$ cat src/rtl/bus_wait_lfsr.sv
// rtl/bus_wait_lfsr.sv - free-running 16-bit Fibonacci LFSR that sources random stall lengths
// Ports: clk (rising edge), reset_n (async active-low, loads SEED), value[15:0] (current state).
module bus_wait_lfsr #(
    parameter logic [15:0] SEED = 16'hACE1
) (
    input  logic        clk,
    input  logic        reset_n,
    output logic [15:0] value
);

    // Taps 16,14,13,11; shifts every clock regardless of bus traffic.
    always_ff @(posedge clk or negedge reset_n) begin
        if (!reset_n) begin
            value <= SEED;
        end else begin
            value <= {value[14:0], value[15] ^ value[13] ^ value[12] ^ value[10]};
        end
    end

endmodule

$ cat config.mk
export PLATFORM = asap7
export DESIGN_NAME = bus_wait_lfsr
export DESIGN_NICKNAME = d
export VERILOG_FILES = /design/src/rtl/bus_wait_lfsr.sv
export SDC_FILE = /design/constraint.sdc
export NUM_CORES = 1
export LEC_CHECK = 0
export BUFFER_PORTS_ARGS = -buffer_cell BUFx2_ASAP7_75t_R
export CORE_AREA = 1 1 5.1 5.3
export CORNER = BC
export DETAILED_ROUTE_END_ITERATION = 10
export DIE_AREA = 0 0 6.1 6.3
export GPL_TIMING_DRIVEN = 0
export MAX_ROUTING_LAYER = M5
export PLACE_DENSITY = 0.72
export SLEW_MARGIN = 15
export SYNTH_ARGS = -nofsm -noshare
export SYNTH_HDL_FRONTEND = slang
export SYNTH_SLANG_ARGS = --single-unit
$ cat constraint.sdc
# times in ps, capacitances in fF
create_clock -name clk -period 120 [get_ports clk]
set_input_delay 6 -clock clk [delete_from_list [all_inputs] [get_ports clk]]
set_output_delay 6 -clock clk [all_outputs]
set_load 1 [all_outputs]
==> results of run 1 <==
## final cells by class
cell class                      instances  share of cell area
Clock buffer                            4             0.03668
Sequential cell                        16              0.5652
Timing Repair Buffer                   20              0.1372
Multi-Input combinational cell          3             0.04891
Inverter                               16             0.06522
Tap cell                               30             0.08152
Tie cell                               16             0.06522
## synthesized netlist by cell type
master / number
DFFASRHQNx1: 16
INVx1: 16
XOR2x1: 1
TIEHIx1: 1
XNOR2x1: 2
## cell usage in the layout (no fill, tap or decap)
cell         instances
XOR2x1               1
BUFx2               22
XNOR2x1              2
INVx1               16
TIEHIx1             16
BUFx8                1
BUFx3                1
DFFASRHQNx1         16
## through the flow
step | power, mW | hold slack [ps] | cells | area (sq um) | worst slack [ps]
floorplan | 0.1145 | -19.79 | 51 | 7.990 | 24.41
global placement | 0.1195 | 13.37 | 98 | 10.10 | 23.48
detailed placement | 0.1196 | 13.83 | 98 | 10.10 | 22.21
CTS | 0.2507 | 1.828 | 104 | 10.64 | 2.574
global route | 0.2567 | 0.5692 | 105 | 10.73 | 0.9224
finish | 0.2498 | 0.9351 | 105 | 10.73 | 5.556
## tightest hold or removal path: stages
cell	delay, ps
BUFx2	10
BUFx2	11
BUFx2	30
## worst max path at each step
stage	from	endpoint
after floorplan	value[10]	value[0]
after global placement	value[10]	value[0]
after detailed placement	value[10]	value[0]
after CTS	value[10]	value[10]
after global routing	value[12]	value[12]
final	value[12]	value[12]
## cell families after synthesis
| logic type | after synthesis | share of synthesized area |
|---|---|---|
| flip-flops | 16 | 0.8270 |
| buffers and inverters | 16 | 0.09543 |
| other | 1 | 0.005964 |
| XOR/XNOR | 3 | 0.07157 |
## per-layer routing
layer	vias up	wire (um)	part of all wire
M1	147	-	-
M7	-	0	0
M6	0	0	0
M2	221	41	0.37
M4	9	14	0.13
M5	0	4	0.036
M3	28	52	0.46
## power breakdown
part	total [mW]	internal [mW]	switching, mW	leakage (nW)
logic	0.0105	0.00169	0.00880	2.08
registers	0.107	0.107	0	1.59
clock network	0.132	0.0711	0.0611	0.283
## what timing repair did
item | CTS | global route
setup buffers | 0 | 1
hold buffers | 2 | 0
hold endpoints to repair | 16 | 0
setup endpoints to repair | 0 | 1
==> metrics.yaml, run 1 <==
fillCellCount: 89
die_w_um: 6.100
final_nets: 78
arrival_ps: 108
synth.area.top_cells: "DFFASRHQNx1 (83%), INVx1 (9.5%), XNOR2x1 (4.8%), XOR2x1 (2.4%), TIEHIx1 (0.60%)"
port_buffers: 17
cts_root_buffer: "BUFx2"
fin_tns_setup_ps: 0
path_max_fanout: 2
pin_count: 18
worst_pin_slew_ps: 60.05
viasPerCell: 3.857
timing.rr.start: "value[10]"
grt_pass1_vias: 382
ys_types: 5
start_util: 0.4471
cts_resized: 0
max_freq_mhz: 8738
slew_viol_final: 0
ys_ff_latch: 16
top_register: "value"
largest_reg_flops: 16
top_regs: "value (16)"
m3_usage: 0.06265
vias: 405
cp-end-kind: "output port"
critPathTopFamily: "flip-flops"
rsz0062_at_grt: "false"
area.sequential_sq_um: 6.065
n_antenna_cell: 0
globalplace.congestion: 0.5646
areaGrowthSynthToFinish_pct: 46.32
die-area_sq_um: 38.43
yosysSeqAreaShare: 0.8270
dp_hpwl_um: 86.60
min_path_type: "in -> async"
cp.buffers_inverters: 2
syn_avg_cell_area_sq_um: 0.2037
max_stage_delay_ps: 49
multi_input_area_sq_um: 0.5249
r2r_end: "value[0]"
use_m2: 0.07906
cp-start-kind: "register"
placementRows: 15
clock-sinks: 16
synth.largest_area_cell: "DFFASRHQNx1"
p_leak_nw: 3.947
drt_iter0_markers: 18
cts_tree: "done"
grt_pass1_wl_um: 174
status: "finished clean"
drc: 0
grt_overflow_total: 0
cp_slowest_cell: "DFFASRHQNx1"
dr.pass1.iters: 2
yosys_warnings: 1
numCtsBuffers: 3
wl_um: 112
antenna_left: 0
min_period_ps: 114.4
r2r_cells: 3
clk-insertion-delay-late_ps: 32
setup_viol: 0
ir_worst_vdd_uv: 6120
netlist_instances: 36
path_depth: 2
cp_cell_sequence: "INVx1 > BUFx2"
p_per_area_nw_per_um2: 23280
critical_path_class: "reg -> out"
final_util: 0.6542
cts_buffer_depth: 2
grt_max_degree: 17
grt_busiest_layer: "M2"
die_h_um: 6.300
clk_pin_slew_worst_paths_ps: 20
min_period_over_period: 0.9537
slew_headroom: 0.8123
finalHoldViolCount: 0
skew_ps: 2.392
r2r_slack_ps: 12
coreArea_sq_um: 16.40
cap_violations: 0
required_ps: 114
wire_per_inst_um: 1.067
drive_above_1_share: 0.3200
htree_levels: 1
synth_top_area_frac: 0.8270
syn-cell-area_sq_um: 7.334
grtUsageTotal: 0.05030
grtUsagem4: 0.02982
No activity file was read; power rests on OpenSTA's default activity.
==> run 2, diff against run 1 <==
--- a/config.mk
+++ b/config.mk
@@ -6,13 +6,15 @@
 export NUM_CORES = 1
 export LEC_CHECK = 0
 export BUFFER_PORTS_ARGS = -buffer_cell BUFx2_ASAP7_75t_R
-export CORE_AREA = 1 1 5.1 5.3
+export CELL_PAD_IN_SITES_DETAIL_PLACEMENT = 1
+export CELL_PAD_IN_SITES_GLOBAL_PLACEMENT = 1
+export CORE_MARGIN = 1
+export CORE_UTILIZATION = 39
 export CORNER = BC
 export DETAILED_ROUTE_END_ITERATION = 10
-export DIE_AREA = 0 0 6.1 6.3
 export GPL_TIMING_DRIVEN = 0
 export MAX_ROUTING_LAYER = M5
-export PLACE_DENSITY = 0.72
+export PLACE_DENSITY_LB_ADDON = 0.1
 export SLEW_MARGIN = 15
 export SYNTH_ARGS = -nofsm -noshare
 export SYNTH_HDL_FRONTEND = slang
==> run 2 against run 1 <==
Highest routed layer unchanged; global-route usage about the same; sequential power about the same; wire length increased by 7.1%; largest cell class unchanged; largest power group is now registers; clock skew decreased by 0.42 ps; combinational power about the same; design area decreased by 2.4%; non-clock buffer count decreased by 1; sequential share of layout area increased by 1.4 points; critical path type unchanged; flip-flop and latch count unchanged; via count increased by 1.7%; fmax decreased by 0.68%.
==> metrics.yaml, run 2 (synthesized netlist as in run 1, its figures left out) <==
clk-insertion-delay-late_ps: 31  # was 32 ps
areaGrowthSynthToFinish_pct: 42.74  # was 46.32%
largest_reg_flops: 16  # unchanged
top_register: "value"  # unchanged
drc: 0  # unchanged
numCtsBuffers: 3  # unchanged
rsz0062_at_grt: "false"  # unchanged
pin_count: 18  # unchanged
multi_input_area_sq_um: 0.5249  # unchanged
port_buffers: 17  # unchanged
layout_common_cells: "BUFx2 (22), INVx1 (16), DFFASRHQNx1 (16), TIEHIx1 (16), XNOR2x1 (2)"  # unchanged
start_util: 0.4245  # was 0.4471
die_h_um: 6.336  # was 6.300 um
grtUsageTotal: 0.05046  # was 0.05030
p_per_area_nw_per_um2: 20110  # was 23,280 nW/um^2
coreArea_sq_um: 17.28  # was 16.40 sq um
placementRows: 15  # unchanged
critical_path_class: "reg -> out"  # unchanged
wire_per_inst_um: 1.165  # was 1.067 um
required_ps: 114  # about the same
drt_iter0_markers: 15  # was 18
n_antenna_cell: 0  # unchanged
status: "finished clean"  # unchanged
htree_levels: 1  # unchanged
min_period_ps: 115.2  # was 114.4 ps
wl_um: 120  # was 112 um
cp-end-kind: "output port"  # unchanged
final_nets: 77  # was 78
cts_resized: 0  # unchanged
fin_tns_setup_ps: 0  # unchanged
grt_pass1_vias: 426  # was 382
die_w_um: 6.336  # was 6.100 um
ir_worst_vdd_uv: 5097  # was 6120 uV
arrival_ps: 109  # was 108 ps
slew_viol_final: 0  # unchanged
finalPower_mw: 0.2106  # was 0.2498 mW
die-area_sq_um: 40.14  # was 38.43 sq um
p_leak_nw: 3.638  # was 3.947 nW
path_max_fanout: 2  # unchanged
min_path_type: "in -> async"  # unchanged
grt_overflow_total: 0  # unchanged
min_period_over_period: 0.9602  # was 0.9537
cts_buffer_depth: 2  # unchanged
finalHoldViolCount: 0  # unchanged
max_freq_mhz: 8679  # was 8738 MHz
hold_ws_ps: 1.840  # was 0.9351 ps
final_common_cell: "BUFx2"  # unchanged
cts_tree: "done"  # unchanged
drive_above_1_share: 0.3014  # was 0.3200
dr.pass1.iters: 2  # unchanged
cp-start-kind: "register"  # unchanged
worst_pin_slew_ps: 58.72  # was 60.05 ps
place_inst: 98  # unchanged
grt_pass1_wl_um: 186  # was 174 um
globalplace.congestion: 0.5550  # was 0.5646
skew_ps: 1.970  # was 2.392 ps
layout.cells.non_filler: 103  # was 105
antenna_left: 0  # unchanged
viasPerCell: 4.000  # was 3.857
dp_hpwl_um: 88  # was 86.60 um
cap_violations: 0  # unchanged
slew_headroom: 0.8165  # was 0.8123
setup_viol: 0  # unchanged
fillCellCount: 129  # was 89
clk_pin_slew_worst_paths_ps: 19  # was 20 ps
top_regs: "value (16)"  # unchanged
clock-sinks: 16  # unchanged
area.sequential_sq_um: 6.065  # unchanged
cts_root_buffer: "BUFx2"  # unchanged
grt_max_degree: 17  # unchanged
vias: 412  # was 405
run 2: changes by cell type in the layout (fill, tap and decap cells not counted), sizes merged:
cell	change
BUF	-2
run 2: power by group:
part	internal (mW)	total [mW]	switching (mW)	leakage, nW
Clock	0.0341	0.0929	0.0588	0.130
Combinational	0.00169	0.0106	0.00887	1.92
Sequential	0.107	0.107	0	1.59
run 2: per-stage QoR:
stage,area [sq um],util,setup slack (ps)
finish,10.47,0.6059,4.776
CTS,10.47,0.6059,4.571
global placement,10.10,0.5848,22.00
detailed placement,10.10,0.5848,21.10
floorplan,7.990,-,24.41
global route,10.47,0.6059,1.075
run 2: worst max-delay path, cell delays in order (launching register included):
cell	delay, ps
DFFASRHQNx1	50
INVx1	12
BUFx2	15
run 2: area by class of cell:
| type | count | area share |
|---|---|---|
| multi-input cells | 3 | 0.05014 |
| repair buffers | 19 | 0.1323 |
| tie cells | 16 | 0.06685 |
| inverters | 16 | 0.06685 |
| clock buffers | 3 | 0.02089 |
| well taps | 30 | 0.08357 |
| flip-flops and latches | 16 | 0.5794 |
run 2: worst paths after layout:
kind,cells past startpoint,start,slack [ps],end
hold reg to reg,1,value[8],32,value[9]
max in group asynchronous,3,reset_n,86,value[11]
setup / recovery,2,value[10],5,value[10]
setup reg to reg,2,value[10],20,value[0]
min in group clk,1,value[8],32,value[9]
hold / removal,3,reset_n,2,value[14]
run 2: metal layers:
metal | up-vias | global-route usage | wire length [um]
M7 | - | - | 0
M6 | 0 | - | 0
M5 | 0 | 0.02529 | 7
M4 | 9 | 0.02165 | 12
M3 | 36 | 0.06802 | 58
M2 | 223 | 0.07862 | 43
M1 | 144 | - | -
run 2: repair_timing:
item / 4_1_cts / 5_1_grt
endpoints found under the hold margin: 16 / 0
hold buffers: 2 / 0
setup buffers: 0 / 0
==> run 3, diff against run 2 <==
--- a/config.mk
+++ b/config.mk
@@ -5,6 +5,7 @@
 export SDC_FILE = /design/constraint.sdc
 export NUM_CORES = 1
 export LEC_CHECK = 0
+export ABC_AREA = 1
 export BUFFER_PORTS_ARGS = -buffer_cell BUFx2_ASAP7_75t_R
 export CELL_PAD_IN_SITES_DETAIL_PLACEMENT = 1
 export CELL_PAD_IN_SITES_GLOBAL_PLACEMENT = 1
==> run 3 against run 2 <==
Clock-buffer cell count unchanged; area after synthesis down 0.40%; combinational power about the same; clock skew up 0.22 ps; sequential power about the same; synthesized cell count unchanged; critical path depth unchanged; flip-flop and latch count unchanged; first-iteration DRC count down 33%; cell count unchanged; utilization down 0.17 points; register-to-register slack worse by 2 ps; critical path type unchanged; highest routed layer unchanged.
==> metrics.yaml, run 3 <==
status: "finished clean"  # unchanged
yosys.area_share.simple: 0  # unchanged
top_register: "value"  # unchanged
grt_busiest_layer: "M2"  # unchanged
grtUsagem4: 0.02165  # unchanged
die-area_sq_um: 40.03  # was 40.14 sq um
die_h_um: 6.327  # was 6.336 um
areaGrowthSynthToFinish_pct: 42.91  # was 42.74%
async_flop_share: 1.000  # unchanged
synth_top_area_frac: 0.8303  # was 0.8270
r2r_end: "value[0]"  # unchanged
worst_pin_slew_ps: 59.39  # was 58.72 ps
fin_tns_setup_ps: 0  # unchanged
fillCellCount: 131  # was 129
viasPerCell: 3.951  # was 4.000
antenna_left: 0  # unchanged
cp_cell_sequence: "INVx1 > BUFx2"  # unchanged
rsz0062_at_grt: "false"  # unchanged
dp_hpwl_um: 87.60  # was 88 um
path_max_fanout: 2  # unchanged
r2r_slack_ps: 18  # was 20 ps
final_util: 0.6042  # was 0.6059
dr.pass1.iters: 2  # unchanged
yosys_warnings: 1  # unchanged
cts_buffer_depth: 2  # unchanged
drt_iter0_markers: 10  # was 15
critPathTopFamily: "flip-flops"  # unchanged
worst_slack_ps: 8.047  # was 4.776 ps
required_ps: 114  # about the same
timing.rr.start: "value[15]"  # was value[10]
wire_per_inst_um: 1.087  # was 1.165 um
grt_max_degree: 17  # unchanged
numCtsBuffers: 3  # unchanged
dp_slack_ps: 18.65  # was 21.10 ps
m3_usage: 0.06411  # was 0.06802
r2r_cells: 2  # unchanged
synth_ff_type: "DFFASRHQNx1"  # unchanged
cp-end-kind: "output port"  # unchanged
finalHoldViolCount: 0  # unchanged
min_path_type: "in -> async"  # unchanged
arrival_ps: 106  # was 109 ps
ir_worst_vdd_uv: 4453  # was 5097 uV
cap_violations: 0  # unchanged
clk-insertion-delay-late_ps: 31  # about the same
port_buffers: 17  # unchanged
globalplace.congestion: 0.5545  # was 0.5550
ys_ff_latch: 16  # unchanged
grt_pass1_wl_um: 182  # was 186 um
final_nets: 77  # unchanged
grt_pass1_vias: 419  # was 426
synth-compound-area-share: 0  # unchanged
top_regs: "value (16)"  # unchanged
clk_pin_slew_worst_paths_ps: 19  # about the same
drive_above_1_share: 0.3288  # was 0.3014
syn_avg_cell_area_sq_um: 0.2029  # was 0.2037 sq um
n_antenna_cell: 0  # unchanged
clock-sinks: 16  # unchanged
syn-cell-area_sq_um: 7.305  # was 7.334 sq um
htree_levels: 1  # unchanged
coreArea_sq_um: 17.28  # unchanged
cp-start-kind: "register"  # unchanged
drc: 0  # unchanged
start_util: 0.4228  # was 0.4245
layout_common_cells: "BUFx2 (22), INVx1 (16), DFFASRHQNx1 (16), TIEHIx1 (16), XOR2x2 (2)"  # was BUFx2 (22), INVx1 (16), DFFASRHQNx1 (16), TIEHIx1 (16), XNOR2x1 (2)
max_stage_delay_ps: 47  # was 50 ps
critical_path_class: "reg -> out"  # unchanged
p_per_area_nw_per_um2: 19980  # was 20,110 nW/um^2
use_m2: 0.07927  # was 0.07862
synth.largest_area_cell: "DFFASRHQNx1"  # unchanged
grt_overflow_total: 0  # unchanged
setup_viol: 0  # unchanged
cts_root_buffer: "BUFx2"  # unchanged
cp_slowest_cell: "DFFASRHQNx1"  # unchanged
cp.buffers_inverters: 2  # unchanged
final_common_cell: "BUFx2"  # unchanged
placementRows: 15  # unchanged
min_period_ps: 112.0  # was 115.2 ps
yosysSeqAreaShare: 0.8303  # was 0.8270
largest_reg_flops: 16  # unchanged
vias: 407  # was 412
synth_common_cells: "DFFASRHQNx1 (16), INVx1 (16), XOR2x2 (2)"  # was DFFASRHQNx1 (16), INVx1 (16), XNOR2x1 (2)
cts_tree: "done"  # unchanged
finalPower_mw: 0.2086  # was 0.2106 mW
die_w_um: 6.327  # was 6.336 um
synth_fa_ha_area_frac: 0  # unchanged
slew_viol_final: 0  # unchanged
p_leak_nw: 3.655  # was 3.638 nW
pin_count: 18  # unchanged
min_period_over_period: 0.9329  # was 0.9602
synth_comb_area_leader: "buffers and inverters"  # unchanged
ys_types: 5  # unchanged
skew_ps: 2.191  # was 1.970 ps
grtUsageTotal: 0.04994  # was 0.05046
wl_um: 112  # was 120 um
crit_start: "value[10]"  # unchanged
slew_headroom: 0.8144  # was 0.8165
synth_xor_area_frac: 0.06786  # was 0.07157
synth.area.top_cells: "DFFASRHQNx1 (83%), INVx1 (9.6%), XOR2x2 (4.4%), XOR2x1 (2.4%), TIEHIx1 (0.60%)"  # was DFFASRHQNx1 (83%), INVx1 (9.5%), XNOR2x1 (4.8%), XOR2x1 (2.4%), TIEHIx1 (0.60%)
netlist_instances: 36  # unchanged
max_freq_mhz: 8932  # was 8679 MHz
[run 3: changes by cell type in the layout (fill, tap and decap cells not counted), sizes merged]
cell   delta
XNOR2     -2
XOR2      +2
[run 3: area by class of cell]
class                   instances  area [sq um]  share of cell area
inverters                      16        0.6998             0.06704
clock buffers                   3        0.2187             0.02095
flip-flops and latches         16         6.065              0.5810
tie cells                      16        0.6998             0.06704
repair buffers                 19         1.385              0.1327
well taps                      30        0.8748             0.08380
multi-input cells               3        0.4957             0.04749
[run 3: metrics by stage]
stage / instances / hold WS, ps / cell area (sq um)
after floorplan: 51 / -19.79 / 7.961
after global placement: 98 / 14.07 / 10.07
after detailed placement: 98 / 13.79 / 10.07
after CTS: 103 / 3.241 / 10.44
after global routing: 103 / 3.631 / 10.44
final: 103 / 2.120 / 10.44
[run 3: power breakdown]
group          total (mW)  switching, mW  internal [mW]
Clock              0.0908         0.0568         0.0340
Sequential          0.107              0          0.107
Combinational      0.0106        0.00888        0.00169
[run 3: layer usage]
layer | part of all wire | wire (um)
M7 | 0 | 0
M6 | 0 | 0
M5 | 0.054 | 6
M4 | 0.080 | 9
M3 | 0.45 | 50
M2 | 0.40 | 45
[run 3: cells by family (layout without fill, tap and decap cells)]
family                 count (synthesis)  after routing
flip-flops                            16             16
XOR/XNOR                               3              3
buffers and inverters                 16             38
other                                  1             16
[run 3: how the worst max path moves through the flow]
stage | to | slack, ps | depth (start not counted)
after CTS | value[10] | 8 | 2
final | value[10] | 8 | 2
after global placement | value[0] | 19 | 2
after detailed placement | value[0] | 19 | 2
after global routing | value[10] | 4 | 2
after floorplan | value[0] | 21 | 2
[run 3: timing repair]
action | CTS | global route
resized for setup | 0 | 0
setup buffers | 0 | 0
hold endpoints to repair | 16 | 0
hold buffers | 2 | 0
[run 3: worst reg2reg max path: cells and delay by family, from the launching register on]
kind / cells / stage delay, ps
xor+xnor: 2 / 44
flops: 1 / 47
